This run uses the IHP SG13G2 PDK with a modified .lib file. The gates' delay, capacitance and power values were changed, so the results differ from those of the original IHP SG13G2. The other PDK files (.lef, .gds, wire RC) are unchanged.

==> config.mk <==
export PLATFORM = ihp-sg13g2
export DESIGN_NAME = stage_id
export DESIGN_NICKNAME = d
export VERILOG_FILES = /design/src/rtl/stage_id.sv
export SDC_FILE = /design/constraint.sdc
export NUM_CORES = 1
export LEC_CHECK = 0
export BUFFER_PORTS_ARGS = -buffer_cell sg13g2_buf_2
export CORE_UTILIZATION = 50
export CTS_BUF_LIST = sg13g2_buf_2
export CTS_CLUSTER_SIZE = 8
export DETAILED_ROUTE_END_ITERATION = 7
export GPL_ROUTABILITY_DRIVEN = 1
export GPL_TIMING_DRIVEN = 0
export LIB_FILES = /design/modified/sg13g2_stdcell_typ_1p20V_25C.lib
export PLACE_DENSITY = 0.9
export SLEW_MARGIN = 20
export SYNTH_ARGS = -nofsm -noshare
export SYNTH_HDL_FRONTEND = slang
export SYNTH_SLANG_ARGS = --single-unit
export TNS_END_PERCENT = 10
==> constraint.sdc <==
create_clock -name clock_i -period 3.15 [get_ports clock_i]
set_clock_uncertainty 0.1 [all_clocks]
set_input_delay 0.63 -clock clock_i [delete_from_list [all_inputs] [get_ports clock_i]]
set_output_delay 0.63 -clock clock_i [all_outputs]
set_load 0.05 [all_outputs]
==> src/rtl/stage_id.sv <==
// Instruction decode stage for a MIPS logic/load subset: decodes, forwards
// operands from EX/MEM, detects load-use hazards and registers the result.
module stage_id (
  input  logic        clock_i,
  input  logic        reset_i,
  input  logic        flush_i,
  input  logic        hold_i,
  input  logic        instruction_valid_i,
  input  logic [31:0] instruction_i,
  output logic        instruction_ready_o,
  output logic [4:0]  register_address_a_o,
  output logic [4:0]  register_address_b_o,
  input  logic [31:0] register_data_a_i,
  input  logic [31:0] register_data_b_i,
  input  logic [31:0] ex_result_i,
  input  logic        mem_write_enable_i,
  input  logic [4:0]  mem_write_address_i,
  input  logic [31:0] mem_write_data_i,
  output logic [2:0]  category_o,
  output logic [7:0]  operator_o,
  output logic [31:0] operand_a_o,
  output logic [31:0] operand_b_o,
  output logic [4:0]  result_address_o,
  output logic        destination_write_enable_o
);

  localparam logic [2:0] CAT_LOGIC = 3'd1;
  localparam logic [2:0] CAT_LOAD  = 3'd2;

  localparam logic [7:0] OP_OR  = 8'h0D;
  localparam logic [7:0] OP_AND = 8'h0C;
  localparam logic [7:0] OP_XOR = 8'h0E;
  localparam logic [7:0] OP_NOR = 8'h27;
  localparam logic [7:0] OP_LW  = 8'h23;

  localparam logic [5:0] OPC_SPECIAL = 6'b000000;
  localparam logic [5:0] OPC_ORI     = 6'b001101;
  localparam logic [5:0] OPC_ANDI    = 6'b001100;
  localparam logic [5:0] OPC_XORI    = 6'b001110;
  localparam logic [5:0] OPC_LUI     = 6'b001111;
  localparam logic [5:0] OPC_LW      = 6'b100011;

  localparam logic [5:0] FN_OR  = 6'b100101;
  localparam logic [5:0] FN_AND = 6'b100100;
  localparam logic [5:0] FN_XOR = 6'b100110;
  localparam logic [5:0] FN_NOR = 6'b100111;

  typedef struct packed {
    logic [2:0]  category;
    logic [7:0]  op;
    logic [31:0] a;
    logic [31:0] b;
    logic [4:0]  dst;
    logic        we;
  } id_out_t;

  id_out_t out_q, out_d, dec;

  logic [5:0]  opcode, funct;
  logic [4:0]  rs, rt, rd;
  logic [15:0] imm;
  logic [31:0] src_a, src_b;
  logic        uses_rs, uses_rt, hazard;
  logic        r_ok;
  logic [7:0]  r_op;
  logic        unused_shamt;

  assign opcode = instruction_i[31:26];
  assign rs     = instruction_i[25:21];
  assign rt     = instruction_i[20:16];
  assign rd     = instruction_i[15:11];
  assign funct  = instruction_i[5:0];
  assign imm    = instruction_i[15:0];
  assign unused_shamt = ^instruction_i[10:6];

  assign register_address_a_o = rs;
  assign register_address_b_o = rt;

  // Operand source: $0, then EX result of the held logic op, then MEM writeback, then register file.
  assign src_a = (rs == 5'd0) ? 32'd0 :
                 (out_q.we && out_q.category == CAT_LOGIC && out_q.dst == rs) ? ex_result_i :
                 (mem_write_enable_i && mem_write_address_i == rs) ? mem_write_data_i :
                 register_data_a_i;
  assign src_b = (rt == 5'd0) ? 32'd0 :
                 (out_q.we && out_q.category == CAT_LOGIC && out_q.dst == rt) ? ex_result_i :
                 (mem_write_enable_i && mem_write_address_i == rt) ? mem_write_data_i :
                 register_data_b_i;

  always_comb begin
    r_ok = 1'b1;
    r_op = 8'h00;
    case (funct)
      FN_OR:   r_op = OP_OR;
      FN_AND:  r_op = OP_AND;
      FN_XOR:  r_op = OP_XOR;
      FN_NOR:  r_op = OP_NOR;
      default: r_ok = 1'b0;
    endcase
  end

  // Decode; anything not recognised stays an all-zero bubble.
  always_comb begin
    dec     = '0;
    uses_rs = 1'b0;
    uses_rt = 1'b0;
    case (opcode)
      OPC_SPECIAL: begin
        if (r_ok) begin
          dec.category = CAT_LOGIC;
          dec.op       = r_op;
          dec.a        = src_a;
          dec.b        = src_b;
          dec.dst      = rd;
          dec.we       = 1'b1;
          uses_rs      = 1'b1;
          uses_rt      = 1'b1;
        end
      end
      OPC_ORI, OPC_ANDI, OPC_XORI: begin
        dec.category = CAT_LOGIC;
        dec.op       = (opcode == OPC_ORI) ? OP_OR : (opcode == OPC_ANDI) ? OP_AND : OP_XOR;
        dec.a        = src_a;
        dec.b        = {16'h0000, imm};
        dec.dst      = rt;
        dec.we       = 1'b1;
        uses_rs      = 1'b1;
      end
      OPC_LUI: begin
        dec.category = CAT_LOGIC;
        dec.op       = OP_OR;
        dec.a        = {imm, 16'h0000};
        dec.b        = 32'd0;
        dec.dst      = rt;
        dec.we       = 1'b1;
      end
      OPC_LW: begin
        dec.category = CAT_LOAD;
        dec.op       = OP_LW;
        dec.a        = src_a;
        dec.b        = {{16{imm[15]}}, imm};
        dec.dst      = rt;
        dec.we       = 1'b1;
        uses_rs      = 1'b1;
      end
      default: dec = '0;
    endcase
  end

  // A held load cannot forward its data yet, so a dependent consumer waits one cycle.
  assign hazard = instruction_valid_i && out_q.we && (out_q.category == CAT_LOAD) &&
                  (out_q.dst != 5'd0) &&
                  ((uses_rs && out_q.dst == rs) || (uses_rt && out_q.dst == rt));

  assign instruction_ready_o = instruction_valid_i && !hold_i && !hazard && !reset_i;

  always_comb begin
    out_d = out_q;
    if (reset_i || flush_i)    out_d = '0;
    else if (hold_i)           out_d = out_q;
    else if (hazard)           out_d = '0;
    else if (instruction_valid_i) out_d = dec;
    else                       out_d = '0;
  end

  always_ff @(posedge clock_i) begin
    if (reset_i) out_q <= '0;
    else         out_q <= out_d;
  end

  assign category_o                 = out_q.category;
  assign operator_o                 = out_q.op;
  assign operand_a_o                = out_q.a;
  assign operand_b_o                = out_q.b;
  assign result_address_o           = out_q.dst;
  assign destination_write_enable_o = out_q.we;

endmodule

==> ihp-sg13g2_excerpts/config.mk <==
# Excerpt of ihp-sg13g2/config.mk
# The design's config.mk overrides what is set with ?=.
export DONT_USE_CELLS += \
sg13g2_lgcp_1 \
sg13g2_sighold \
sg13g2_slgcp_1 \
sg13g2_dfrbp_2
export IO_PLACER_V ?= Metal2
export IO_PLACER_H ?= Metal3
export CORE_MARGIN ?= 17.5
export PLACE_DENSITY ?= 0.65
export MIN_ROUTING_LAYER    ?= Metal2
export MAX_ROUTING_LAYER    ?= Metal5
==> ihp-sg13g2_excerpts/tech.lef <==
# Excerpt of ihp-sg13g2/lef/sg13g2_tech.lef
LAYER Metal1
  TYPE ROUTING ;
  DIRECTION HORIZONTAL ;
  PITCH 0.42 ;
  WIDTH 0.16 ;
END Metal1
LAYER Metal2
  TYPE ROUTING ;
  DIRECTION VERTICAL ;
  PITCH 0.48 ;
  WIDTH 0.20 ;
END Metal2
LAYER Metal3
  TYPE ROUTING ;
  DIRECTION HORIZONTAL ;
  PITCH 0.42 ;
  WIDTH 0.20 ;
END Metal3
LAYER Metal4
  TYPE ROUTING ;
  DIRECTION VERTICAL ;
  PITCH 0.48 ;
  WIDTH 0.20 ;
END Metal4
LAYER Metal5
  TYPE ROUTING ;
  DIRECTION HORIZONTAL ;
  PITCH 0.42 ;
  WIDTH 0.20 ;
END Metal5
# Excerpt of ihp-sg13g2/lef/sg13g2_stdcell.lef
SITE CoreSite
  CLASS CORE ;
  SIZE 0.48 BY 3.78 ;
END CoreSite
==> ihp-sg13g2_excerpts/setRC.tcl <==
# Excerpt of ihp-sg13g2/setRC.tcl
# kohm/um and pF/um, for estimates until the routed wires are extracted.
set_layer_rc -layer Metal2 -resistance 2.53519E-03 -capacitance 1.69121E-04
set_layer_rc -layer Metal3 -resistance 1.54329E-03 -capacitance 1.82832E-04
set_layer_rc -layer Metal4 -resistance 6.31424E-04 -capacitance 1.66454E-04
set_layer_rc -layer Metal5 -resistance 6.84051E-04 -capacitance 8.57431E-05
set_wire_rc -signal -resistance 2.07259E-03 -capacitance 1.73072E-04
set_wire_rc -clock -resistance 2.48603E-03 -capacitance 1.44812E-04
==> ihp-sg13g2_excerpts/modified/cells.lib <==
/* Modified .lib (not the original IHP SG13G2 values) */
/* An excerpt, not the whole library; the values are the modified ones that the flow read. It holds,
   for a selection of cell families, the type with the most total area after synthesis of run 1.
   Some cells of the worst setup path after layout of run 1 are included. Delay tables are given for
   some arcs of that path, cut to the rows and columns near its slews and loads. Of an arc's
   conditions, only those that set its delay on the path are kept. The other tables are samples, cut
   to their first index points. Other cells, attributes and tables are omitted. */
/* /design/modified/sg13g2_stdcell_typ_1p20V_25C.lib (modified) */
library (sg13g2_stdcell_typ_1p20V_25C) {
  delay_model : table_lookup;
  capacitive_load_unit (1,pf);
  leakage_power_unit : "1pW";
  time_unit : "1ns";
  voltage_unit : "1V";
  input_threshold_pct_fall : 50;
  input_threshold_pct_rise : 50;
  nom_voltage : 1.2;
  output_threshold_pct_fall : 50;
  output_threshold_pct_rise : 50;
  slew_lower_threshold_pct_fall : 20;
  slew_lower_threshold_pct_rise : 20;
  slew_upper_threshold_pct_fall : 80;
  slew_upper_threshold_pct_rise : 80;
  power_lut_template (POWER_7x7ds1) {
    variable_1 : input_transition_time;
    variable_2 : total_output_net_capacitance;
  }
  lu_table_template (TIMING_DELAY_7x7ds1) {
    variable_1 : input_net_transition;
    variable_2 : total_output_net_capacitance;
  }
  power_lut_template (passive_POWER_7x1ds1) {
    variable_1 : input_transition_time;
  }
  cell (sg13g2_a221oi_1) {
    area : 14.5152;
    pin (Y) {
      direction : "output";
      function : "!((A1*A2)+(B1*B2)+C1)";
      timing () {
        related_pin : "B2";
        timing_sense : negative_unate;
        timing_type : combinational;
        when : "(A1 * !A2 * B1 * !C1)";
        cell_rise (TIMING_DELAY_7x7ds1) {
          index_1 ("0.0966, 0.174");
          index_2 ("0.001, 0.0234");
          values ( \
            "0.166246, 0.41186", \
            "0.192137, 0.444496" \
          );
        }
      }
    }
    pin (A1) {
      direction : "input";
      capacitance : 0.00198759;
    }
    pin (A2) {
      direction : "input";
      capacitance : 0.00201165;
    }
    pin (B1) {
      direction : "input";
      capacitance : 0.00195944;
    }
    pin (B2) {
      direction : "input";
      capacitance : 0.0020238;
    }
    pin (C1) {
      direction : "input";
      capacitance : 0.00191345;
    }
  }
  cell (sg13g2_a22oi_1) {
    area : 10.8486;
    cell_leakage_power : 105.537;
    pin (Y) {
      direction : "output";
      function : "!((A1*A2)+(B1*B2))";
      internal_power () {
        related_pin : "B2";
        rise_power (POWER_7x7ds1) {
          index_1 ("0.0186, 0.0966, 0.174");
          index_2 ("0.001, 0.0234");
          values ( \
            "0.00205639, 0.00225057", \
            "0.00184595, 0.00207088", \
            "0.0018876, 0.00205545" \
          );
        }
      }
    }
    pin (A1) {
      direction : "input";
      capacitance : 0.00207942;
    }
    pin (A2) {
      direction : "input";
      capacitance : 0.00207411;
    }
    pin (B1) {
      direction : "input";
      capacitance : 0.00203537;
    }
    pin (B2) {
      direction : "input";
      capacitance : 0.00202031;
    }
  }
  cell (sg13g2_and3_1) {
    area : 12.7008;
    cell_leakage_power : 90.9304;
    pin (X) {
      direction : "output";
      function : "(A*B*C)";
    }
    pin (A) {
      direction : "input";
      capacitance : 0.00167358;
    }
    pin (B) {
      direction : "input";
      capacitance : 0.00165951;
    }
    pin (C) {
      direction : "input";
      capacitance : 0.00166484;
    }
  }
  cell (sg13g2_and4_1) {
    area : 14.5152;
    pin (X) {
      direction : "output";
      function : "(A*B*C*D)";
      timing () {
        related_pin : "C";
        timing_sense : positive_unate;
        timing_type : combinational;
        cell_rise (TIMING_DELAY_7x7ds1) {
          index_1 ("0.0186, 0.0966, 0.174");
          index_2 ("0.001, 0.0234, 0.039");
          values ( \
            "0.0976874, 0.157602, 0.190089", \
            "0.118069, 0.178192, 0.210908", \
            "0.133604, 0.194553, 0.227358" \
          );
        }
      }
    }
    pin (A) {
      direction : "input";
      capacitance : 0.00156405;
    }
    pin (B) {
      direction : "input";
      capacitance : 0.00164722;
    }
    pin (C) {
      direction : "input";
      capacitance : 0.00164419;
    }
    pin (D) {
      direction : "input";
      capacitance : 0.00164944;
    }
  }
  cell (sg13g2_buf_1) {
    area : 7.2576;
    cell_leakage_power : 45.23;
    pin (X) {
      direction : "output";
      function : "A";
    }
    pin (A) {
      direction : "input";
      capacitance : 0.00149384;
    }
  }
  cell (sg13g2_buf_2) {
    area : 9.072;
    pin (X) {
      direction : "output";
      function : "A";
      timing () {
        related_pin : "A";
        timing_sense : positive_unate;
        timing_type : combinational;
        cell_rise (TIMING_DELAY_7x7ds1) {
          index_1 ("0.0186, 0.0966, 0.174, 0.3294");
          index_2 ("0.001, 0.0468, 0.078");
          values ( \
            "0.0695247, 0.15649, 0.210759", \
            "0.11595, 0.204257, 0.258466", \
            "0.145989, 0.236132, 0.290424", \
            "0.189462, 0.284849, 0.338257" \
          );
        }
      }
    }
    pin (A) {
      direction : "input";
      capacitance : 0.00172871;
    }
  }
  cell (sg13g2_dfrbpq_1) {
    area : 48.9888;
    cell_leakage_power : 301.204;
    pin (Q) {
      direction : "output";
      function : "IQ";
      timing () {
        related_pin : "CLK";
        timing_sense : non_unate;
        timing_type : rising_edge;
        cell_rise (TIMING_DELAY_7x7ds1) {
          index_1 ("0.0186, 0.0966, 0.174");
          index_2 ("0.001, 0.0234, 0.039");
          values ( \
            "0.123486, 0.175029, 0.209249", \
            "0.153168, 0.205165, 0.239476", \
            "0.173446, 0.225348, 0.25965" \
          );
        }
      }
    }
    pin (CLK) {
      direction : "input";
      capacitance : 0.00207726;
      internal_power () {
        rise_power (passive_POWER_7x1ds1) {
          index_1 ("0.0186, 0.0966");
          values ( \
            "0.00673855, 0.0065029" \
          );
        }
      }
    }
    pin (D) {
      direction : "input";
      capacitance : 0.00106471;
    }
    pin (RESET_B) {
      direction : "input";
      capacitance : 0.00381499;
    }
    ff (IQ,IQN) {
      clear : "RESET_B'";
      clocked_on : "CLK";
      next_state : "D";
    }
  }
  cell (sg13g2_inv_1) {
    area : 5.4432;
    cell_leakage_power : 37.1719;
    pin (Y) {
      direction : "output";
      function : "!(A)";
      timing () {
        related_pin : "A";
        timing_sense : negative_unate;
        timing_type : combinational;
        cell_rise (TIMING_DELAY_7x7ds1) {
          index_1 ("0.0186, 0.0966, 0.174");
          index_2 ("0.001, 0.0234, 0.039");
          values ( \
            "0.0154235, 0.0636727, 0.0961028", \
            "0.0298751, 0.0955342, 0.129256", \
            "0.0370945, 0.120773, 0.158428" \
          );
        }
      }
    }
    pin (A) {
      direction : "input";
      capacitance : 0.0029248;
    }
  }
  cell (sg13g2_mux2_1) {
    area : 18.144;
    cell_leakage_power : 197.071;
    pin (X) {
      direction : "output";
      function : "(!S*A0)+(S*A1)";
      timing () {
        related_pin : "A0";
        timing_sense : positive_unate;
        timing_type : combinational;
        cell_rise (TIMING_DELAY_7x7ds1) {
          index_1 ("0.0186, 0.0966");
          index_2 ("0.001, 0.0234, 0.039");
          values ( \
            "0.093315, 0.176728, 0.229158", \
            "0.135262, 0.219067, 0.271612" \
          );
        }
      }
    }
    pin (A0) {
      direction : "input";
      capacitance : 0.00208541;
    }
    pin (A1) {
      direction : "input";
      capacitance : 0.00216346;
    }
    pin (S) {
      direction : "input";
      capacitance : 0.00378773;
    }
  }
  cell (sg13g2_nand2_1) {
    area : 7.2576;
    cell_leakage_power : 65.8089;
    pin (Y) {
      direction : "output";
      function : "!(A*B)";
      internal_power () {
        related_pin : "B";
        rise_power (POWER_7x7ds1) {
          index_1 ("0.0186, 0.0966, 0.174");
          index_2 ("0.001, 0.0234, 0.039");
          values ( \
            "0.00117007, 0.00125857, 0.00124377", \
            "0.00107857, 0.00117692, 0.00118003", \
            "0.00114835, 0.00113993, 0.00116218" \
          );
        }
      }
    }
    pin (A) {
      direction : "input";
      capacitance : 0.00279935;
    }
    pin (B) {
      direction : "input";
      capacitance : 0.00288878;
    }
  }
  cell (sg13g2_nand4_1) {
    area : 10.8864;
    pin (Y) {
      direction : "output";
      function : "!(A*B*C*D)";
      timing () {
        related_pin : "B";
        timing_sense : negative_unate;
        timing_type : combinational;
        cell_fall (TIMING_DELAY_7x7ds1) {
          index_1 ("0.0186, 0.0966");
          index_2 ("0.001, 0.0234, 0.039");
          values ( \
            "0.0562663, 0.196866, 0.29351", \
            "0.0767126, 0.222168, 0.319286" \
          );
        }
      }
    }
    pin (A) {
      direction : "input";
      capacitance : 0.0027849;
    }
    pin (B) {
      direction : "input";
      capacitance : 0.00292003;
    }
    pin (C) {
      direction : "input";
      capacitance : 0.0029382;
    }
    pin (D) {
      direction : "input";
      capacitance : 0.00290936;
    }
  }
  cell (sg13g2_nor2_1) {
    area : 7.2576;
    cell_leakage_power : 35.6571;
    pin (Y) {
      direction : "output";
      function : "!(A+B)";
    }
    pin (A) {
      direction : "input";
      capacitance : 0.00258458;
    }
    pin (B) {
      direction : "input";
      capacitance : 0.0024812;
    }
  }
  cell (sg13g2_nor3_1) {
    area : 9.072;
    pin (Y) {
      direction : "output";
      function : "!(A+B+C)";
      timing () {
        related_pin : "B";
        timing_sense : negative_unate;
        timing_type : combinational;
        cell_fall (TIMING_DELAY_7x7ds1) {
          index_1 ("0.0186, 0.0966, 0.174");
          index_2 ("0.001, 0.0234");
          values ( \
            "0.0331058, 0.0929409", \
            "0.0671917, 0.149332", \
            "0.0863771, 0.192033" \
          );
        }
      }
    }
    pin (A) {
      direction : "input";
      capacitance : 0.00255933;
    }
    pin (B) {
      direction : "input";
      capacitance : 0.00256892;
    }
    pin (C) {
      direction : "input";
      capacitance : 0.00246395;
    }
  }
  cell (sg13g2_o21ai_1) {
    area : 9.072;
    cell_leakage_power : 78.5168;
    pin (Y) {
      direction : "output";
      function : "!((A1+A2)*B1)";
      timing () {
        related_pin : "A1";
        timing_sense : negative_unate;
        timing_type : combinational;
        cell_rise (TIMING_DELAY_7x7ds1) {
          index_1 ("0.0186, 0.0966, 0.174");
          index_2 ("0.001, 0.0234");
          values ( \
            "0.0721888, 0.241517", \
            "0.102976, 0.276515", \
            "0.122995, 0.306466" \
          );
        }
      }
    }
    pin (A1) {
      direction : "input";
      capacitance : 0.0030344;
    }
    pin (A2) {
      direction : "input";
      capacitance : 0.00300654;
    }
    pin (B1) {
      direction : "input";
      capacitance : 0.00288867;
    }
  }
  cell (sg13g2_or3_1) {
    area : 12.7008;
    cell_leakage_power : 48.7692;
    pin (X) {
      direction : "output";
      function : "(A+B+C)";
      timing () {
        related_pin : "A";
        timing_sense : positive_unate;
        timing_type : combinational;
        cell_rise (TIMING_DELAY_7x7ds1) {
          index_1 ("0.0186, 0.0966");
          index_2 ("0.001, 0.0234");
          values ( \
            "0.0438984, 0.089894", \
            "0.0717006, 0.117964" \
          );
        }
      }
    }
    pin (A) {
      direction : "input";
      capacitance : 0.00225698;
    }
    pin (B) {
      direction : "input";
      capacitance : 0.00219904;
    }
    pin (C) {
      direction : "input";
      capacitance : 0.00209068;
    }
  }
  cell (sg13g2_tiehi) {
    area : 7.2576;
    cell_leakage_power : 28.4524;
    pin (L_HI) {
      direction : "output";
      function : "1";
    }
  }
  cell (sg13g2_xor2_1) {
    area : 14.5152;
    cell_leakage_power : 125.676;
    pin (X) {
      direction : "output";
      function : "(A^B)";
      timing () {
        related_pin : "A";
        timing_sense : non_unate;
        timing_type : combinational;
        cell_rise (TIMING_DELAY_7x7ds1) {
          index_1 ("0.0186, 0.0966");
          index_2 ("0.001, 0.0234");
          values ( \
            "0.0681224, 0.221174", \
            "0.101314, 0.25957" \
          );
        }
      }
    }
    pin (A) {
      direction : "input";
      capacitance : 0.00574527;
    }
    pin (B) {
      direction : "input";
      capacitance : 0.00513561;
    }
  }
}
(results with the modified .lib)
# Word level (Yosys, flattened, before mapping)
# Cells that the tools add are included.
word_totals:
  in_bits: 171
  regBits: 81
  mem_bits_rw: 0
  mem_bits_ro: 0
  mem_count: 0
  elab_cells: 65
  output_inout_bits: 92
  latch_bits: 0
classes:
  mul: 0
  reduce_logical: 27
  bitwise: 0
  div_mod_pow: 0
  muxes: 17
  shift: 0
  n_eq_ne: 15
  n_lt_le_gt_ge: 0
  n_addsub: 0
op_table:
  columns: ["cell", "count"]
  rows:
  - ["81-bit case mux with 4 select lines", 1]
  - ["32-bit 2-to-1 mux", 6]
  - ["81-bit 2-to-1 mux", 2]
  - ["79-bit 2-to-1 mux", 1]
  - ["6-bit == test (second input constant)", 5]
  - ["6-bit by 4-bit == test with 1-bit output (second input constant)", 4]
  - ["6-bit case mux with 4 select lines", 1]
  - ["5-bit == test", 4]
  - ["1-bit logical AND", 14]
  - ["5-bit zero test", 2]
  - ["4-bit OR reduction", 2]
  - ["6-bit zero test", 1]
  - ["5-bit nonzero test", 1]
  - ["2-bit 2-to-1 mux", 2]
  - ["3-bit by 1-bit == test with 1-bit output (second input constant)", 1]
  - ["3-bit by 2-bit == test with 1-bit output (second input constant)", 1]
  - ["1-bit zero test", 3]
  - ["1-bit 2-to-1 mux", 3]
  - ["3-bit OR reduction", 1]
  - ["1-bit logical OR", 2]
  - ["1-bit case mux with 2 select lines", 1]
  - ["2-bit OR reduction", 1]

# Logic depth before layout (Yosys ltp)
# Gate-level depths: netlist of run 1.
logic_depth:
  depth_word: 11
  ltp_mapped: 11
  ltp_nobuf: 6

# Worst setup path before layout of run 1
# Ideal clock, no wire load.
synth_path:
  kind: "input to output"
  startpoint: "input instruction_i[26]"
  endpoint: "output instruction_ready_o"
  stages: 7
  n_path_buf: 3
  slack_ns: 0.573
  arrival_ns: 1.847
  required_ns: 2.420
  path_cell_list: "buf_1 -> and4_1 -> buf_2 -> a21oi_1 -> a221oi_1 -> buf_2 -> nor3_1"
synth_between:
  elab_chain_len: 9
  elab_cells_between_ends: 15
  classes_between: "eq/ne: 4; mux: 2; reduce/logical: 9"
synth_rtl:
  columns: ["element", "line_no", "source"]
  rows:
  - ["start, declared", "9", "input logic [31:0] instruction_i,"]
  - ["6-bit by 4-bit == test with 1-bit output or 6-bit == test (tied branches)", "106", "case (opcode)"]
  - ["4-bit OR reduction (no source line)", null, null]
  - ["1-bit case mux with 2 select lines", "106", null]
  - ["1-bit logical AND", "152", "((uses_rs && out_q.dst == rs) || (uses_rt && out_q.dst == rt));"]
  - ["1-bit logical OR (*)", "152", null]
  - ["1-bit logical AND (*)", "151", "(out_q.dst != 5'd0) &&"]
  - ["1-bit zero test (*)", "154", "assign instruction_ready_o = instruction_valid_i && !hold_i && !hazard && !reset_i;"]
  - ["1-bit logical AND (*) (2 in series)", "154", null]
  - ["end, declared", "10", "output logic instruction_ready_o,"]
# Mark *: on every way between the ends. The rest lies on a longest branch, timed or not.

# Final worst setup path of run 1
layout_path:
  startpoint: "input instruction_i[30]"
  endpoint: "output instruction_ready_o"
# The elaborated chain is that of the path after synthesis.

# The excerpt's cells in the synthesized netlist of run 1
synth_cells_by_type:
  columns: ["cell_type", "count", "total_area_um2"]
  rows:
  - ["dfrbpq_1", 76, 3723.1]
  - ["a22oi_1", 71, 770.3]
  - ["nand2_1", 96, 696.7]
  - ["mux2_1", 33, 598.8]
  - ["o21ai_1", 59, 535.2]
  - ["a221oi_1", 34, 493.5]
  - ["buf_1", 50, 362.9]
  - ["and3_1", 20, 254.0]
  - ["xor2_1", 17, 246.8]
  - ["buf_2", 16, 145.2]
  - ["nor2_1", 10, 72.6]
  - ["nand4_1", 3, 32.7]
  - ["and4_1", 2, 29.0]
  - ["inv_1", 5, 27.2]
  - ["nor3_1", 3, 27.2]
  - ["or3_1", 2, 25.4]
  - ["tiehi", 1, 7.3]
  - ["types not in the excerpt (17)", 167, 1974.1]
  - ["all cells", 665, 10021.9]

# Slew, load and delay along the final worst setup path of run 1
# Extracted parasitics: loads include the wires, and delays are computed at the effective capacitance, not at the whole load.
layout_launch:
  kind: "input to output"
  input_arrival_ns: 0.6300
layout_path_arcs:
  columns: ["cell_type", "pins", "edge_in_out", "input_wire_delay_ns", "input_transition_ns", "fanout", "load_pF", "arc_delay_ns", "out_arrival_ns"]
  rows:
  - ["buf_2", "A to X", "fall to fall", 0.0001, 0.0002, 4, 0.0153, 0.0887, 0.7188]
  - ["nor3_1", "A to Y", "fall to rise", 0.0002, 0.0432, 2, 0.0064, 0.1610, 0.8800]
  - ["and4_1", "C to X", "rise to rise", 0.0000, 0.1409, 1, 0.0041, 0.1353, 1.0154]
  - ["buf_2", "A to X", "rise to rise", 0.0000, 0.0311, 5, 0.0191, 0.1114, 1.1268]
  - ["nand4_1", "B to Y", "rise to fall", 0.0002, 0.0608, 1, 0.0062, 0.1006, 1.2276]
  - ["a221oi_1", "B2 to Y", "fall to rise", 0.0001, 0.1005, 1, 0.0028, 0.1878, 1.4154]
  - ["buf_2", "A to X", "rise to rise", 0.0000, 0.1320, 8, 0.0334, 0.1924, 1.6079]
  - ["nor3_1", "B to Y", "rise to fall", 0.0004, 0.0980, 1, 0.0038, 0.0779, 1.6861]
  - ["buf_2", "A to X", "fall to fall", 0.0000, 0.0473, 1, 0.0543, 0.1790, 1.8652]
layout_path_end:
  arrival_ns: 1.8660
  required_ns: 2.4200
  slack_ns: 0.5540

(results with the modified .lib)
==> results of run 1 <==
==> tightest hold or removal path, cell delays in order, from the launching register on <==
cell and delay, ns:
sg13g2_dfrbpq_1 0.15, sg13g2_nand2_1 0.02, sg13g2_o21ai_1 0.04
==> metal layers <==
layer / track usage [%] / vias to the layer above / part of all wire, %
Metal4: 0.785 / 7 / 8.5
Metal5: 0 / - / 0.24
Metal1: - / 3151 / -
Metal3: 21.0 / 378 / 44
Metal2: 33.6 / 2902 / 48
==> final timing paths <==
| kind | start | end | slack, ns | depth (start not counted) |
|---|---|---|---|---|
| setup / recovery | instruction_i[30] | instruction_ready_o | 0.55 | 9 |
| hold / removal | operand_b_o[17] | operand_b_o[17] | 0.13 | 2 |
| setup reg to reg | result_address_o[3] | operand_b_o[2] | 0.81 | 12 |
| hold reg to reg | operand_b_o[17] | operand_b_o[17] | 0.13 | 2 |
==> report_power, final <==
part	switching (µW)	internal, µW
sequential	0.729	788
combinational	120	99.0
clock	187	118
total	308	1010
==> through the flow <==
step	cell area, µm²	utilization (%)	hold WS (ns)	worst slack, ns
finish	13300	67.6	0.133	0.554
global route	13300	67.6	0.143	0.497
CTS	13300	67.6	0.135	0.605
detailed placement	13200	66.7	0.120	0.355
global placement	12800	65.0	0.115	0.612
floorplan	10600	-	0.224	0.573
==> area by class of cell <==
type                    instances  area, µm²
fillers                      1048       6390
multi-input cells             490       5260
flip-flops and latches         76       3720
repair buffers                292       2570
plain buffers                  92       1000
tie cells                      80        581
clock buffers                  21        191
inverters                       5       27.2
==> synthesized netlist by cell type <==
library cell / number
sg13g2_mux2_1: 33
sg13g2_buf_1: 50
sg13g2_or3_1: 2
sg13g2_tiehi: 1
sg13g2_nand4_1: 3
sg13g2_buf_2: 16
sg13g2_a21oi_1: 40
sg13g2_xnor2_1: 3
sg13g2_or2_1: 2
sg13g2_and3_1: 20
sg13g2_a22oi_1: 71
sg13g2_nand2_2: 1
sg13g2_buf_4: 13
sg13g2_nor4_1: 4
sg13g2_tielo: 1
sg13g2_nand3_1: 3
sg13g2_and4_1: 2
sg13g2_nor3_1: 3
sg13g2_nand3b_1: 19
sg13g2_nor3_2: 1
sg13g2_inv_1: 5
sg13g2_nor2b_1: 2
sg13g2_nand2_1: 96
sg13g2_a21o_1: 16
sg13g2_nor4_2: 3
sg13g2_nor2_1: 10
sg13g2_xor2_1: 17
sg13g2_nand2b_1: 20
sg13g2_o21ai_1: 59
sg13g2_and2_1: 24
sg13g2_a221oi_1: 34
sg13g2_dfrbpq_1: 76
sg13g2_buf_8: 13
sg13g2_nor2_2: 2
==> kinds of logic (layout without fill, tap and decap cells) <==
group                  Yosys count  after routing  synth area share (%)
AO/OA/AOI/OAI                  220            220                  23.6
AND/OR/NAND/NOR                217            217                  20.0
buffers and inverters           97            410                  10.3
flip-flops                      76             76                  37.2
multiplexers                    33             33                  5.97
XOR/XNOR                        20             20                  2.90
other                            2             80                 0.145
==> sequential cells by signal, indices dropped and copies added, names as in the netlist <==
signal                      count
operand_a_o                    32
operand_b_o                    32
operator_o                      5
result_address_o                5
category_o                      1
destination_write_enable_o      1
==> metrics list, run 1 <==
* Initial antenna violation count: 0
- Placer congestion estimate: 0.581
* Post-CTS repair timing setup buffer count: 0
- Max stage delay cell, worst path: sg13g2_a221oi_1
* Number of buffers inserted for hold repair after clock tree synthesis: 0
- The area growth from synthesis to layout is 33.1%.
* I/O Buffers: 246
* Global-route wire length before repair: 46,300 µm
- Setup violations remaining at the end of the flow were counted as 0.
- Most frequent CP cell: sg13g2_buf_2
* Critical setup path kind: in -> out
- Total Nets Final: 1,225
- DRC violation count after routing: 0
- Of the cells placed in the final design, the portion with a size suffix greater than 1 is 29.9%.
- After legalization and detailed placement, the total HPWL measured 27,500 µm.
- After synthesis, flip-flops and latches occupy 37.2% of the total area.
- The number of clock buffers added by TritonCTS is 17.
- Overall power consumption after layout is estimated at 1310 µW.
* Max-fanout violation count: 1
* Mean instance size in the synthesized netlist: 15.1 µm²
- Sink Count: 76
* Count of state elements after synthesis: 76
- Ratio of final minimum period to clock period: 82.4%
- Most common library cell in the layout ignoring fill and taps: sg13g2_buf_2
- Wire length per cell: 30.2 µm
* First DRT Iteration DRCs: 597
- Violated checks: fanout limit
- CP cell instances: buf_2 -> nor3_1 -> and4_1 -> buf_2 -> nand4_1 -> a221oi_1 -> buf_2 -> nor3_1 -> buf_2
- Tapcell count: 0
- The worst setup path is captured at an output pin.
* Final cell count without fillers: 1,056
- Setup repair after global routing missed its margin: no
- In this design, the largest share of critical-path delay is due to buffers and inverters.
- Clock insertion delay at the later pin of the skew report: 0.38 ns
- Type of the most critical hold path: reg -> reg
* CP peak stage delay: 0.19 ns
* Global-route congestion overflow total: 0
* Dominant cells by area after synthesis: sg13g2_dfrbpq_1, sg13g2_a22oi_1, sg13g2_nand2_1
- After detailed routing, the wire length on Metal2 is 15,200 µm.
- Maximum fanout count along the critical path: 8
* Die footprint: 31,200 µm²
* Post-route ant nets: 0
- The run finished, with violations left.
- In this run the power density over the cells is 98.4 nW/µm².
- TritonCTS built the clock tree.
- DR WL Metal4: 2700 µm
* Worst endpoint required time: 2.42 ns
* Fin crit period: 2.60 ns
- In this run the horizontal extent of the chip is 177 µm.
- The routed design has 31,900 µm of wire.
- Transition time at the pin with the least slew margin: 0.495 ns
- Number of placed instances with taps included: 1,035
* Largest vdd supply drop: 0.00125 V
- Placeable core region: 19,700 µm²
- H-Tree Level Count: 4
- CTS resizes: 0
- Vias/cell: 6.10
- Post-Synthesis Cells: 665
* Initial standard-cell utilization of the core: 50.8%
- Metal3 WL: 13,900 µm
* CTS Root Buffer Type: sg13g2_buf_2
* Total standard cell area after synthesis: 10,000 µm²
* Max_cap viols: 0
* Rows: 37
* # IOs: 263
* Launching element type of the critical path: primary input
- The number of pins with negative max-slew slack in the final report came to 0.
* Timing-limited maximum frequency: 385 MHz
* Gr usage total: 13.5%
- Entering global routing, the biggest net connects 17 pins.
- Post-Route Setup TNS: 0 ns
- Synthesis instantiated 34 different standard cells from the library.
* Buffer depth of the longest clock path: 2
- Detailed routing inserted a total of 6,438 vias.
- Worst path bufs/invs: 4
- Via count of the first global-routing pass: 6,321
- The count of endpoints failing hold in the final timing report was 0.
* Total leakage power: 0.240 µW
* Worst slew margin relative to its limit: 80.2%
* Die H: 177 µm
* Number of warnings issued by yosys: 1
- Commonest non-fill, non-tap cells in the layout: sg13g2_buf_2, sg13g2_nand2_1, sg13g2_buf_1
- Clock-pin slew was measured on the worst setup and hold paths at 0.07 ns.
* Iteration count of the initial detailed-routing pass: 7
- Of all cell types, the one taking the most synthesized area is sg13g2_dfrbpq_1.
- Signal arrival time at the worst endpoint: 1.87 ns
* Final antenna diode count: 0
- Of the post-synthesis cell area, the dominant cell type holds 37.2%.
Power figures use the tool's default switching activity.
==> run 2, diff against run 1 <==
Settings changed: CORE_UTILIZATION 50 to 46, PLACE_DENSITY 0.9 to 0.87.
Clock period 3.15 ns to 2.1 ns, I/O delays scaled along.
(results with the modified .lib)
==> metrics list, run 2 (synthesis results as in run 1) <==
- The run finished, with violations left.
- The final reports fail on fanout limit.
- Die width: 183 µm (+3.4%)
- Commonest non-fill, non-tap cells in the layout: sg13g2_buf_2, sg13g2_buf_1, sg13g2_nand2_1
- The final HPWL from detailed placement is 27,800 µm (+1.2%).
- The max-slew headroom at the worst pin came to 81.6% (+1.3 points).
- The total number of nets in the final design was 1,230 (+0.41%).
- Iteration count of the initial detailed-routing pass: 4 (-3)
- In this run the clock root is driven by a sg13g2_buf_2.
- Clock tree from TritonCTS: built
* Gr usage total: 12.7% (-0.75 points)
* Metal2 routing resource usage after global routing: 30.8% (-2.8 points)
* Launching element type of the critical path: flop
- DR WL Metal4: 2100 µm (-22%)
- From synthesis to final layout, the design area changed by 33.7%.
* Vias/cell: 6.00 (-1.7%)
- # IOs: 263 (unchanged)
* Buffer depth of the longest clock path: 2 (unchanged)
- The critical path data required time was 2.28 ns (-0.14 ns).
* Rows: 38 (+2.7%)
* Setup repair after global routing missed its margin: yes
- The final non-filler cell total was 1,061 (+0.47%).
- Largest vdd supply drop: 0.00410 V (+230%)
- The layer flagged by global routing as most heavily used is Metal2.
- The number of global-route vias before repair is 6,377 (+0.89%).
* Tapcell count: 0 (unchanged)
- Metal3 WL: 14,600 µm (+5.3%)
- The signal arrival time at the worst endpoint came to 2.22 ns (+0.35 ns).
- Post-CTS clock slew at the launch and capture registers of the worst setup and hold paths: 0.07 ns (about the same)
* Initial standard-cell utilization of the core: 47.4% (-3.4 points)
* Post-Route Setup TNS: 0 ns (unchanged)
* I/O Buffers: 246 (unchanged)
- CP cell instances: xor2_1 -> buf_1 -> nor4_2 -> and2_1 -> buf_4 -> buf_2 -> nor2_2 -> buf_2 -> buf_1 -> a221oi_1 -> o21ai_1
- The post-placement cell count came to 1,035 (unchanged).
- Fraction of layout cells with a size suffix above 1: 30.5% (+0.61 points)
- The initial DRC count came to 477 (-20%).
* DRC violation count after routing: 0 (unchanged)
- Max_cap viols: 0 (unchanged)
- The maximum cell stage delay along the critical path is 0.25 ns (+0.06 ns).
* Post-route ant nets: 0 (unchanged)
* Die H: 183 µm (+3.4%)
* Type of the most critical hold path: reg -> reg
- Derived from the worst setup path, the maximum achievable clock frequency is 491 MHz.
- The number of hold-repair buffers added at the cts stage came to 0 (unchanged).
- Metal4 track utilization from global routing: 0.793% (+0.0078 points)
* Maximum fanout count along the critical path: 8 (unchanged)
- Final Setup Violations: 0 (unchanged)
* Global-route wire length before repair: 47,000 µm (+1.5%)
* Total leakage power: 0.282 µW (+18%)
- The antenna diode count was 0 (unchanged).
* Sink Count: 76 (unchanged)
* Pin count of the biggest net entering global routing: 17 (unchanged)
* DRT Wirelength: 32,900 µm (+3.0%)
- The number of antenna violations at the first check in global routing came to 0 (unchanged).
- Power consumption: 1980 µW (+51%)
- Worst path bufs/invs: 5 (+1)
- The weighted congestion at the end of routability-driven global placement came to 0.595 (+2.4%).
- The clock latency at the later pin of the worst-skew pair was 0.38 ns (about the same).
- The library cell used most frequently in the layout, excluding fill and tap cells, is sg13g2_buf_2.
- The wire length per cell after detailed routing was 31.0 µm (+2.5%).
- The count of H-tree levels built during CTS is 4 (unchanged).
- The via count was 6,361 (-1.2%).
- The global route total overflow was 0 (unchanged).
- The number of buffers created by CTS came to 17 (unchanged).
* Fin crit period: 2.04 ns
- Routed Metal2 length: 16,100 µm (+5.7%)
- Max-fanout violation count: 1 (unchanged)
- Power per cell area: 148 nW/µm² (+50%)
- The cell family contributing the most delay on the critical path is buffers and inverters.
- Number of endpoints with negative hold slack in the final report: 0 (unchanged)
- Metal3 demand-to-capacity share in global routing: 20.4% (-0.54 points)
* Max stage delay cell, worst path: sg13g2_a221oi_1
- STA classifies the critical path endpoint as a flop.
* Placeable core region: 21,200 µm² (+7.2%)
* Ratio of final minimum period to clock period: 97.1%
* Die footprint: 33,400 µm² (+6.9%)
- The count of filler cells inserted in the layout is 1,175 (+12%).
- The number of pins with negative max-slew slack in the final report was 0 (unchanged).
- The transition time of the tightest slew-check pin is 0.462 ns (-0.0330 ns).
- The worst setup path is of the reg -> reg kind.
[run 2: cell count changes in the layout (fill, tap and decap cells not counted), sizes merged]
cell  previous run  this run
buf            405       410
[run 2: routing by layer]
layer   share of wire (%)  vias to the layer above
Metal5               0.13                        -
Metal4                6.4                        7
Metal3                 45                      284
Metal2                 49                     2909
Metal1                  -                     3161
[run 2: final cells by class]
cell class / count / area (µm²) / share of cell area [%]
clock buffers: 21 / 191 / 1.42
flip-flops and latches: 76 / 3730 / 27.8
multi-input cells: 490 / 5280 / 39.4
inverters: 5 / 27.2 / 0.203
repair buffers: 302 / 2660 / 19.9
tie cells: 80 / 581 / 4.33
plain buffers: 87 / 936 / 6.98
[run 2: final timing paths]
check,end,slack [ns],cells after the start,start
setup / recovery,operand_b_o[23],0.06,11,result_address_o[3]
hold / removal,operand_a_o[7],0.13,2,operand_a_o[7]
hold reg to reg,operand_a_o[7],0.13,2,operand_a_o[7]
setup reg to reg,operand_b_o[23],0.06,11,result_address_o[3]
[run 2: repair_timing]
item / CTS / global route
pin swaps: 2 / 9
setup buffers: 1 / 9
cloned: 0 / 0
setup endpoints to repair: 36 / 35
gates resized for setup: 6 / 8
[run 2: worst register-to-register path: cells and delay by family (launching register included)]
kind	cells	stage delay, ns
buf+inv	5	0.70
simple gates	3	0.48
compound gates	2	0.35
flops	1	0.18
xor+xnor	1	0.15
[run 2: report_power, final]
part / total [µW] / internal, µW / switching, µW
logic: 334 / 151 / 184
clock network: 460 / 178 / 282
registers: 1180 / 1180 / 1.29
[run 2: per-stage QoR]
stage          util, %  hold slack [ns]  area, µm²  worst slack (ns)
6_report          63.3            0.133      13400            0.0619
3_5_place_dp      62.2            0.119      13200            -0.547
4_1_cts           63.2            0.104      13400           -0.0311
3_3_place_gp      60.6            0.115      12800           -0.0257
2_1_floorplan        -            0.224      10600             0.203
5_1_grt           63.3           0.0576      13400           -0.0528
==> run 3, diff against run 2 <==
Settings changed: ABC_AREA set to 1, CORE_UTILIZATION 46 to 50, GPL_ROUTABILITY_DRIVEN 1 to unset, PLACE_DENSITY 0.87 to 0.88.
Clock period 2.1 ns to 1.7 ns, I/O delays scaled along.
(results with the modified .lib)
==> metrics list, run 3 <==
- Pin count of the biggest net entering global routing: 17 (unchanged)
- The flow ran to the end, but the final reports show violations.
* Max_cap viols: 0 (unchanged)
- Global-route congestion overflow total: 0 (unchanged)
- The worst setup path is of the in -> out kind.
* Final Setup Violations: 1 (+1)
* Initial standard-cell utilization of the core: 51.5% (+4.2 points)
- Sequential Power Share: 54.2% (-5.6 points)
- Final antenna diode count: 0 (unchanged)
- CP peak stage delay: 0.16 ns (-0.09 ns)
* Top cells by instance count after synthesis: sg13g2_nand2_1, sg13g2_inv_1, sg13g2_nand3_1, sg13g2_nand2_2, sg13g2_dfrbpq_1
- The count of H-tree levels built during CTS came to 4 (unchanged).
* Post-CTS clock slew at the launch and capture registers of the worst setup and hold paths: 0.10 ns (+0.03 ns)
- The die boundary width is 202 µm (+11%).
* Top delay family on crit path: simple AND/OR/NAND/NOR gates
- Based on the critical path, the design can be clocked at up to 565 MHz.
- Switching Power: 781 µW (+67%)
* Final design utilization: 65.7% (+2.4 points)
- Worst slew margin relative to its limit: 84.7% (+3.2 points)
* CTS Root Buffer Type: sg13g2_buf_2
- Fraction of layout cells with a size suffix above 1: 28.2% (-2.4 points)
- CP cell instances: buf_2 -> nand2_1 -> nor2_2 -> nand3_1 -> inv_2 -> nand2_2 -> nand2_2 -> nand2_2 -> nand3_1 -> inv_2 -> buf_8 -> nand2b_1 -> inv_1 -> buf_8
* Total leakage power: 0.352 µW (+25%)
- Count of cell types in the netlist: 24 (-29%)
* CP endpoint kind: output pin
- Post-route ant nets: 0 (unchanged)
- DRC violation count after routing: 0 (unchanged)
* Most common library cell in the layout ignoring fill and taps: sg13g2_nand2_1
* DP Area: 17,200 µm² (+31%)
* Fin crit period: 1.77 ns
* Via count of the first global-routing pass: 8,898 (+40%)
- Among the stages of the critical path, the cell type that occurs most often is sg13g2_nand2_2.
- The internal power summed over all cells came to 1910 µW (+26%).
- The number of clock sinks came to 76 (unchanged).
- Iteration count of the initial detailed-routing pass: 5 (+1)
- Launching element type of the critical path: primary input
- Placer congestion estimate: 0.603 (+1.3%)
- Wire length per cell: 25.4 µm (-18%)
- The area growth from synthesis to layout is 27.6%.
- The worst path uses 104% of the clock period.
- The final HPWL from detailed placement came to 37,400 µm (+34%).
* Global-route wire length before repair: 65,200 µm (+39%)
- Commonest non-fill, non-tap cells in the layout: sg13g2_nand2_1, sg13g2_buf_2, sg13g2_inv_1
- Register area share after synthesis: 26.8% (-10 points)
* Count of state elements after synthesis: 76 (unchanged)
- Count of final max-slew check failures: 0 (unchanged)
* Max stage delay cell, worst path: sg13g2_nand3_1
- The clock network fraction of design power is 22.4% (-0.9 points).
* Die footprint: 40,700 µm² (+22%)
- Clock tree from TritonCTS: built
- Metal2 routing resource usage after global routing: 35.1% (+4.3 points)
- CTS buffer count: 17 (unchanged)
- Power per cell area: 152 nW/µm² (+2.8%)
- The worst vdd rail ir drop came to 0.00691 V (+69%).
- The number of primary I/O pins is 263 (unchanged).
- Final critical-path setup slack: -0.0696 ns (-0.132 ns)
* Synthesized-area fraction occupied by ao, oa, aoi and oai cells: 0.652% (-23 points)
- In this run the most used layer during global routing was Metal2.
- The cell area after synthesis came to 13,900 µm² (+39%).
* Buffer depth of the longest clock path: 2 (unchanged)
- Total via count in the routed design: 9,649 (+52%)
- The number of antenna violations at the first check in global routing was 0 (unchanged).
- Setup repair after global routing missed its margin: yes
- Signal arrival time at the worst endpoint: 1.33 ns (-0.89 ns)
- Area of all placed cells without fillers: 17,700 µm² (+32%)
* Vias/cell: 5.49 (-8.4%)
- The total number of nets in the final design is 1,926 (+57%).
* Metal3 demand-to-capacity share in global routing: 22.5% (+2.1 points)
- DRT Wirelength: 44,700 µm (+36%)
- Xor/xnor share of the synthesized area: 0.209% (-2.7 points)
- Combinational group share of total power: 23.3% (+6.4 points)
- Worst endpoint required time: 1.26 ns (-1.02 ns)
- Mux contribution to synthesized area: 0% (-6.0 points)
- The number of core rows was 43 (+13%).
* Post-Synthesis Cells: 1,320 (+98%)
* Most numerous cell in the Yosys netlist: sg13g2_nand2_1
* Type of the most critical hold path: in -> reg
- Number of endpoints with negative hold slack in the final report: 0 (unchanged)
- The count of synthesis-stage warnings from yosys was 1 (unchanged).
- Mean instance size in the synthesized netlist: 10.5 µm² (-30%)
- The number of max-fanout violations in the final report was 1 (unchanged).
- Tapcell count: 0 (unchanged)
- Simple-gate share of the synthesized area: 52.0% (+32 points)
- Metal4 track utilization from global routing: 0.985% (+0.19 points)
* Biggest area consumer among synthesized cells: sg13g2_nand2_1
* Dominant cells by area after synthesis: sg13g2_nand2_1, sg13g2_dfrbpq_1, sg13g2_inv_1
* Fraction of synthesized cell area taken by the top area cell type: 30.7% (-6.5 points)
* Transition time at the pin with the least slew margin: 0.383 ns (-0.0794 ns)
- First DRT Iteration DRCs: 770 (+61%)
- The top fanout value on the critical path is 8 (unchanged).
- For this run, the leading register cell type out of synthesis is sg13g2_dfrbpq_1.
* Placeable core region: 27,000 µm² (+28%)
- Die H: 202 µm (+11%)
- Violated checks: fanout limit, setup timing
- I/O Buffers: 249 (+1.2%)
* Switching portion of total power: 29.0% (+5.4 points)
* Clock insertion delay at the later pin of the skew report: 0.43 ns (+0.05 ns)
- Worst path bufs/invs: 6 (+1)
* Gr usage total: 14.3% (+1.6 points)
* Dominant combinational cell family by area after synthesis: simple AND/OR/NAND/NOR gates
-- run 3: cell count changes after synthesis, moves of 24 or more --
cell / change
sg13g2_inv_1: +209
sg13g2_a221oi_1: -34
sg13g2_nand3_1: +123
sg13g2_inv_2: +25
sg13g2_nand2_2: +97
sg13g2_a21oi_1: -40
sg13g2_nand2_1: +492
sg13g2_mux2_1: -33
sg13g2_nand4_1: +51
sg13g2_o21ai_1: -49
sg13g2_and2_1: -24
sg13g2_a22oi_1: -71
-- run 3: area by class of cell --
cell class | instances | area, µm²
fill | 1544 | 9250
multi-input combinational | 895 | 7380
sequential | 76 | 3730
timing repair buffer | 343 | 3120
inverter | 242 | 1390
buffer | 100 | 1360
tie | 80 | 581
clock buffer | 21 | 191
-- run 3: worst paths after layout --
check / start / endpoint / slack (ns) / depth (start not counted)
worst max-delay path: instruction_i[5] / instruction_ready_o / -0.07 / 14
worst min-delay path: instruction_valid_i / operator_o[3] / 0.07 / 5
worst max register to register: result_address_o[2] / operand_a_o[16] / 0.01 / 23
worst min register to register: operand_a_o[8] / operand_a_o[8] / 0.17 / 4
-- run 3: metal layers --
metal | wire length (µm) | part of all wire (%) | vias to the layer above
Metal4 | 4480 | 10 | 13
Metal5 | 169 | 0.38 | -
Metal1 | - | - | 4755
Metal2 | 20100 | 45 | 4252
Metal3 | 19900 | 45 | 629
-- run 3: worst register-to-register path, delay by kind of cell (launching register included) --
family / cells / stage delay [ns]
buf+inv: 13 / 0.88
simple gates: 10 / 0.43
flops: 1 / 0.18
-- run 3: stage by stage --
stage | worst slack [ns] | power, µW | hold WS [ns] | cells | TNS (ns)
final | -0.0696 | 2690 | 0.0688 | 1757 | -0.0696
after global routing | -0.220 | 2820 | 0.00908 | 1757 | -0.542
after CTS | -0.0839 | 2670 | 0.0434 | 1757 | -0.0839
after detailed placement | -0.674 | 2070 | 0.157 | 1716 | -24.92
after global placement | -0.205 | 2030 | 0.154 | 1647 | -0.205
after floorplan | 0.0938 | 1800 | 0.257 | 1398 | 0
-- run 3: logic make-up (layout without fill, tap and decap cells) --
logic type	Yosys count	in the layout
and+or+nand+nor	883	883
AOI/OAI and AO/OA	10	10
DFF	76	76
xor gates and xnor gates	2	2
other	2	80
buffers and inverters	347	706
-- run 3: timing repair --
item / in CTS / in global routing
endpoints found under the setup margin: 45 / 32
gates resized for setup: 33 / 15
setup buffers: 26 / 2
pin swaps: 7 / 3
hold buffers: 0 / 0
-- run 3: power groups by stage --
stage	sequential, µW	combinational, µW	clock [µW]
global route	1460	679	681
CTS	1460	598	612
finish	1460	628	604
floorplan	1500	295	0
global placement	1490	539	0
detailed placement	1490	576	0
